[src/rtl/square_draw_pkg.sv]
// ---------------------------------------------------------------------------
// square_draw_pkg
// Shared definitions for the square-draw sequencer:
//   - default widths for coordinates and colour
//   - default erase colour and watchdog limit
//   - sequencer state encoding and small state-decode helpers
// ---------------------------------------------------------------------------
package square_draw_pkg;

   localparam int X_W_DEF            = 8;
   localparam int Y_W_DEF            = 7;
   localparam int C_W_DEF            = 3;
   localparam int BG_COLOUR_DEF      = 0;
   localparam int TIMEOUT_CYCLES_DEF = 64;

   typedef enum logic [2:0] {
      ST_IDLE       = 3'd0,
      ST_PREP_ERASE = 3'd1,
      ST_ERASE      = 3'd2,
      ST_PREP_DRAW  = 3'd3,
      ST_DRAW       = 3'd4,
      ST_FINISH     = 3'd5
   } draw_state_e;

   // States that hold the plotter's pixel counters in clear.
   function automatic logic state_is_prep(input draw_state_e s);
      return (s == ST_PREP_ERASE) || (s == ST_PREP_DRAW);
   endfunction

   // States that step the plotter and write the framebuffer.
   function automatic logic state_is_plot(input draw_state_e s);
      return (s == ST_ERASE) || (s == ST_DRAW);
   endfunction

endpackage

[src/rtl/draw_watchdog.sv]
// ---------------------------------------------------------------------------
// draw_watchdog
// Cycle counter guarding one ERASE or DRAW phase.
//   clk     : system clock
//   resetn  : asynchronous active-low reset
//   clr     : restart the count (asserted in the PREP states)
//   cnt_en  : count this cycle (asserted while plotting)
//   expire  : this enabled cycle is the TIMEOUT_CYCLES-th of the phase
// ---------------------------------------------------------------------------
module draw_watchdog
   import square_draw_pkg::*;
#(
   parameter int TIMEOUT_CYCLES = TIMEOUT_CYCLES_DEF
) (
   input  logic clk,
   input  logic resetn,
   input  logic clr,
   input  logic cnt_en,
   output logic expire
);

   localparam int CNT_W = $clog2(TIMEOUT_CYCLES + 1);

   logic [CNT_W-1:0] cnt_q;
   logic [CNT_W-1:0] cnt_d;

   // cnt_q counts completed cycles of the phase, so the current cycle is
   // number cnt_q+1; expire flags the cycle that reaches the limit so the
   // sequencer leaves the phase on that very edge.
   assign expire = cnt_en && (cnt_q == CNT_W'(TIMEOUT_CYCLES - 1));

   always_comb begin
      cnt_d = cnt_q;
      if (clr) begin
         cnt_d = '0;
      end else if (cnt_en && !expire) begin
         cnt_d = cnt_q + 1'b1;
      end
   end

   always_ff @(posedge clk or negedge resetn) begin
      if (!resetn) begin
         cnt_q <= '0;
      end else begin
         cnt_q <= cnt_d;
      end
   end

endmodule

[src/rtl/square_draw_ctrl.sv]
// ---------------------------------------------------------------------------
// square_draw_ctrl
// Initiator-side sequencer for the 4x4 square plotter. Accepts one
// square-draw request at a time over valid/ready, optionally erases the
// previously drawn square in the background colour, then draws the new one.
//
// Ports:
//   clk, resetn               : clock, asynchronous active-low reset
//   req_valid / req_ready     : request handshake
//   req_x, req_y, req_colour  : square origin and fill colour
//   req_move                  : erase the previous square first
//   plot_x, plot_y            : origin presented to the plotter
//   plot_colour               : colour presented to the plotter
//   plot_clr_n                : synchronous active-low clear of plotter counters
//   plot_en                   : plotter advance / framebuffer write enable
//   plot_done                 : plotter presenting its 16th pixel
//   busy                      : request in progress
//   done_pulse                : one-cycle completion strobe
//   err_timeout               : sticky watchdog abort flag
// ---------------------------------------------------------------------------
module square_draw_ctrl
   import square_draw_pkg::*;
#(
   parameter int X_W            = X_W_DEF,
   parameter int Y_W            = Y_W_DEF,
   parameter int C_W            = C_W_DEF,
   parameter int BG_COLOUR      = BG_COLOUR_DEF,
   parameter int TIMEOUT_CYCLES = TIMEOUT_CYCLES_DEF
) (
   input  logic           clk,
   input  logic           resetn,
   input  logic           req_valid,
   output logic           req_ready,
   input  logic [X_W-1:0] req_x,
   input  logic [Y_W-1:0] req_y,
   input  logic [C_W-1:0] req_colour,
   input  logic           req_move,
   output logic [X_W-1:0] plot_x,
   output logic [Y_W-1:0] plot_y,
   output logic [C_W-1:0] plot_colour,
   output logic           plot_clr_n,
   output logic           plot_en,
   input  logic           plot_done,
   output logic           busy,
   output logic           done_pulse,
   output logic           err_timeout
);

   draw_state_e    state_q, state_d;
   logic           rst_done_q, rst_done_d;
   logic           have_prev_q, have_prev_d;
   logic           err_q, err_d;
   logic [X_W-1:0] prev_x_q, prev_x_d;
   logic [Y_W-1:0] prev_y_q, prev_y_d;
   logic [X_W-1:0] cap_x_q, cap_x_d;
   logic [Y_W-1:0] cap_y_q, cap_y_d;
   logic [C_W-1:0] cap_colour_q, cap_colour_d;
   logic [X_W-1:0] plot_x_q, plot_x_d;
   logic [Y_W-1:0] plot_y_q, plot_y_d;
   logic [C_W-1:0] plot_colour_q, plot_colour_d;

   logic           xfer;
   logic           wd_clr;
   logic           wd_en;
   logic           wd_expire;

   // Ready is withheld for the first cycle after reset release so the
   // requester never sees a handshake coincide with reset deassertion.
   assign rst_done_d = 1'b1;
   assign req_ready  = rst_done_q && (state_q == ST_IDLE);
   assign xfer       = req_valid && req_ready;

   assign wd_clr = state_is_prep(state_q);
   assign wd_en  = state_is_plot(state_q);

   draw_watchdog #(
      .TIMEOUT_CYCLES(TIMEOUT_CYCLES)
   ) u_watchdog (
      .clk    (clk),
      .resetn (resetn),
      .clr    (wd_clr),
      .cnt_en (wd_en),
      .expire (wd_expire)
   );

   // ------------------------------------------------------------------
   // Next-state and datapath. The plot_* registers are loaded on the edge
   // that enters a PREP state, so they are already stable while the
   // plotter counters are being cleared and stay stable for the phase.
   // ------------------------------------------------------------------
   always_comb begin
      state_d       = state_q;
      have_prev_d   = have_prev_q;
      err_d         = err_q;
      prev_x_d      = prev_x_q;
      prev_y_d      = prev_y_q;
      cap_x_d       = cap_x_q;
      cap_y_d       = cap_y_q;
      cap_colour_d  = cap_colour_q;
      plot_x_d      = plot_x_q;
      plot_y_d      = plot_y_q;
      plot_colour_d = plot_colour_q;

      case (state_q)
         ST_IDLE: begin
            if (xfer) begin
               cap_x_d      = req_x;
               cap_y_d      = req_y;
               cap_colour_d = req_colour;
               // A move with nothing on screen yet degenerates to a draw.
               if (req_move && have_prev_q) begin
                  state_d       = ST_PREP_ERASE;
                  plot_x_d      = prev_x_q;
                  plot_y_d      = prev_y_q;
                  plot_colour_d = C_W'(BG_COLOUR);
               end else begin
                  state_d       = ST_PREP_DRAW;
                  plot_x_d      = req_x;
                  plot_y_d      = req_y;
                  plot_colour_d = req_colour;
               end
            end
         end

         ST_PREP_ERASE: begin
            state_d = ST_ERASE;
         end

         ST_ERASE: begin
            // The last pixel is written in the cycle plot_done is seen,
            // so completion takes priority over a coincident timeout.
            if (plot_done) begin
               state_d       = ST_PREP_DRAW;
               plot_x_d      = cap_x_q;
               plot_y_d      = cap_y_q;
               plot_colour_d = cap_colour_q;
            end else if (wd_expire) begin
               state_d = ST_IDLE;
               err_d   = 1'b1;
            end
         end

         ST_PREP_DRAW: begin
            state_d = ST_DRAW;
         end

         ST_DRAW: begin
            if (plot_done) begin
               state_d = ST_FINISH;
            end else if (wd_expire) begin
               state_d = ST_IDLE;
               err_d   = 1'b1;
            end
         end

         ST_FINISH: begin
            // Only a completed draw becomes the square to erase next time;
            // an aborted one leaves the previous record untouched.
            prev_x_d    = cap_x_q;
            prev_y_d    = cap_y_q;
            have_prev_d = 1'b1;
            state_d     = ST_IDLE;
         end

         default: begin
            state_d = ST_IDLE;
         end
      endcase
   end

   always_ff @(posedge clk or negedge resetn) begin
      if (!resetn) begin
         state_q       <= ST_IDLE;
         rst_done_q    <= 1'b0;
         have_prev_q   <= 1'b0;
         err_q         <= 1'b0;
         prev_x_q      <= '0;
         prev_y_q      <= '0;
         cap_x_q       <= '0;
         cap_y_q       <= '0;
         cap_colour_q  <= '0;
         plot_x_q      <= '0;
         plot_y_q      <= '0;
         plot_colour_q <= '0;
      end else begin
         state_q       <= state_d;
         rst_done_q    <= rst_done_d;
         have_prev_q   <= have_prev_d;
         err_q         <= err_d;
         prev_x_q      <= prev_x_d;
         prev_y_q      <= prev_y_d;
         cap_x_q       <= cap_x_d;
         cap_y_q       <= cap_y_d;
         cap_colour_q  <= cap_colour_d;
         plot_x_q      <= plot_x_d;
         plot_y_q      <= plot_y_d;
         plot_colour_q <= plot_colour_d;
      end
   end

   // ------------------------------------------------------------------
   // Moore outputs. Gating the clear with rst_done_q keeps the plotter
   // counters held clear throughout reset and the cycle after release.
   // ------------------------------------------------------------------
   assign plot_x      = plot_x_q;
   assign plot_y      = plot_y_q;
   assign plot_colour = plot_colour_q;
   assign plot_clr_n  = rst_done_q && !state_is_prep(state_q);
   assign plot_en     = state_is_plot(state_q);
   assign busy        = (state_q != ST_IDLE);
   assign done_pulse  = (state_q == ST_FINISH);
   assign err_timeout = err_q;

endmodule

[config.mk]
export PLATFORM = ihp-sg13g2
export DESIGN_NAME = square_draw_ctrl
export DESIGN_NICKNAME = d
export VERILOG_FILES = /design/src/rtl/square_draw_pkg.sv /design/src/rtl/draw_watchdog.sv /design/src/rtl/square_draw_ctrl.sv
export SDC_FILE = /design/constraint.sdc
export NUM_CORES = 1
export LEC_CHECK = 0
export BUFFER_PORTS_ARGS = -buffer_cell sg13g2_buf_2
export CORE_ASPECT_RATIO = 1.1
export CORE_UTILIZATION = 61
export DETAILED_ROUTE_END_ITERATION = 8
export PLACE_DENSITY_LB_ADDON = 0.12
export SLEW_MARGIN = 15
export SYNTH_ARGS = -nofsm -noshare
export SYNTH_HDL_FRONTEND = slang
export SYNTH_SLANG_ARGS = --single-unit
[constraint.sdc]
create_clock -name clk -period 2.5 [get_ports clk]
set_input_delay 0.5 -clock clk [delete_from_list [all_inputs] [get_ports clk]]
set_output_delay 0.5 -clock clk [all_outputs]
set_load 0.05 [all_outputs]
==> results by group <==
Outcome
  – Status: finished with violations
  – Failing checks: fanout limit

Routing
  – Drt wl/cell: 25.8 um
  – DRC errors left: 0
  – DR iter-0 viols: 86
  – Avg Vias per Cell: 6.04
  – Post-route ant nets: 0
  – Vias: 2037
  – Final WL: 8.69 mm
  – DRT Pass-1 Iters: 4

Clock network
  – Clock Path Buffers: 2
  – H-tree levels: 4
  – Setup bufs post-CTS: 0
  – Hold buffers post-CTS: 0
  – Clock-pin slew on the worst setup and hold paths: 0.03 ns
  – Worst skew pair latency: 0.33 ns
  – # resized after CTS: 0
  – Inserted Clock Buffers: 17
  – CTS tree: done
  – Clk sink count: 64
  – Root buf cell: buf_4

Floorplanning
  – Die area: 16800 um2
  – Core Footprint: 8480 um2
  – Std cell rows: 25
  – Die W: 125 um
  – Io pins: 47
  – N_taps: 0
  – Initial cell density of the core: 64.4%
  – Die Ht: 134 um

Logic synthesis
  – Distinct cell type count after synthesis: 29
  – Syn Area/Cell: 20.8 um2
  – Synth Cell Area: 5470 um2
  – Synth area leader: dfrbpq_1
  – Yosys warnings: 1
  – Register area share after synthesis: 57.4%
  – Top post-synthesis cells by area: dfrbpq_1, mux2_1, o21ai_1, nand2_1, nand2b_1
  – Synthesis-stage register bit count: 64
  – Mapped Cells: 263
  – Syn nets: 286
  – Post-synth top area share: 57.4%

STA
  – Final period util: 72.0%
  – Endpoints failing setup: 0
  – Pins over their slew limit: 0
  – Clock skew: 0.00319 ns
  – Slew @ Worst Pin: 0.420 ns
  – Post-route setup TNS: 0 ns
  – Hold WS: 0.281 ns
  – Post-route setup slack: 0.700 ns
  – Max-fanout violation count: 1
  – Slew HR: 83.2%
  – RSZ-0062 raised after global routing: no
  – Hold Fails Final Rpt: 0
  – Fmax: 0.556 GHz
  – Crit path time final: 1.80 ns

Final layout
  – Share of post-route cells with drive strength above 1: 19.6%
  – Antenna cells: 0
  – Layout Utilization: 74.1%
  – Reg area: 3140 um2
  – Area of the multi-input gates: 2110 um2
  – # fillers: 368
  – NumNets Final: 362
  – Synthesis-to-layout area growth: 14.9%

Pwr
  – P per Cell Area: 648 nW/um2
  – Power Total: 4.07 mW
  – P_leak: 182 nW
  – Worst VDD drop: 0.00613 V

Hold path
  – Hold/Removal Path Class: reg2reg
  – Min-delay src: plot_x[0]

Critical path
  – CP arrival: 1.30 ns
  – CP required: 2.00 ns
  – Flop2flop setup slack: 0.95 ns
  – Maximum fanout along the worst path: 8
  – CP Capture Type: primary output
  – Worst r2r src: state_q[1]
  – Setup CP Type: reg2out
  – Critical path startpoint: state_q[1]
  – CP Launch Type: flop

GRT
  – First-pass GRT wire length: 13.7 mm
  – Largest net degree at the start of global routing: 17
  – Grt total ovfl: 0
  – Total GRT Usage: 7.53%
  – Vias in the first global route: 2121
  – Initial antenna violation count: 0

Place
  – Pre-CTS WS: 0.946 ns
  – I/O Buffers: 46
  – Final Wtd Congestion: 0.462
  – HPWL after DPL: 6.56 mm

Run
  – Max cap viols: 0
[synthesized netlist by cell type, drive strengths merged]
master and count:
nand2b 17, o21ai 34, nor4 2, nor2 6
dfrbpq 64, and2 8, xnor2 1, mux2 55
nor3 6, a221oi 1, a21oi 3, nand2 26
nand3b 4, and4 1, a22oi 1, and3 1
buf 15, nand3 3, nand4 1, or2 4
a21o 2, tiehi 1, nor2b 1, inv 6
[power by group]
part | internal (mW) | total (mW) | switching (mW)
registers | 1.98 | 2.14 | 0.164
logic | 0.501 | 1.18 | 0.681
clock network | 0.481 | 0.747 | 0.266
total | 2.96 | 4.07 | 1.11
[per-layer routing]
| layer | global-route usage (%) | wire length, um | vias up | part of all wire (%) |
|---|---|---|---|---|
| Metal1 | - | - | 1117 | - |
| Metal2 | 20.0 | 4850 | 900 | 56 |
| Metal3 | 11.3 | 3760 | 20 | 43 |
| Metal4 | 0 | 81 | 0 | 0.93 |
| Metal5 | 0 | 0 | - | 0 |
[area by class of cell]
type / instances / area share [%]
flip-flops and latches: 64 / 49.9
multi-input cells: 177 / 33.6
repair buffers: 72 / 9.64
clock buffers: 17 / 6.24
inverters: 6 / 0.520
tie cells: 1 / 0.116
[metrics by stage]
stage	area [um2]	cells
2_1_floorplan	5470	263
3_3_place_gp	5890	320
3_5_place_dp	5890	320
6_report	6280	337
5_1_grt	6280	337
4_1_cts	6280	337
[kinds of logic after synthesis]
logic type | count (synthesis) | share of synthesized area [%]
compound gates | 41 | 7.07
mux | 55 | 18.3
xor+xnor | 1 | 0.266
other cells | 1 | 0.133
flops | 64 | 57.4
simple gates | 80 | 13.0
buf+inv | 21 | 3.92
[registers in the layout, summed over array words and instances (netlist names)]
| signal | flops |
|---|---|
| have_prev_q | 1 |
| err_timeout | 1 |
| rst_done_q | 1 |
| plot_y | 7 |
| plot_colour | 3 |
| prev_x_q | 8 |
| cap_x_q | 8 |
| prev_y_q | 7 |
| state_q | 3 |
| cap_colour_q | 3 |
| u_watchdog.cnt_q | 7 |
| plot_x | 8 |
| cap_y_q | 7 |
[cell usage in the layout (no fill, tap or decap), types with 2 or more instances in the layout]
| cell type | n |
|---|---|
| buf_8 | 16 |
| nor4_1 | 2 |
| nand2b_1 | 17 |
| inv_1 | 6 |
| nand2_1 | 26 |
| a21oi_1 | 3 |
| nand3_1 | 3 |
| nor2_1 | 4 |
| buf_2 | 46 |
| nand3b_1 | 4 |
| a21o_1 | 2 |
| nor2_2 | 2 |
| and2_1 | 8 |
| dfrbpq_1 | 64 |
| mux2_1 | 55 |
| or2_1 | 4 |
| nor3_1 | 5 |
| buf_1 | 26 |
| o21ai_1 | 34 |
[worst max-delay path, stage by stage, from the launching register on]
cell	delay [ns]
dfrbpq_1	0.22
buf_1	0.17
xnor2_1	0.21
nor2_2	0.18
buf_2	0.19
[final timing paths]
path,to,cells after the start
hold / removal,plot_x[0],2
hold reg to reg,plot_x[0],2
setup / recovery,plot_en,4
max in group asynchronous,cap_y_q[0],3
min in group asynchronous,state_q[0],1
setup reg to reg,cap_colour_q[1],6
Note: power is estimated with default switching activity, not from simulation.
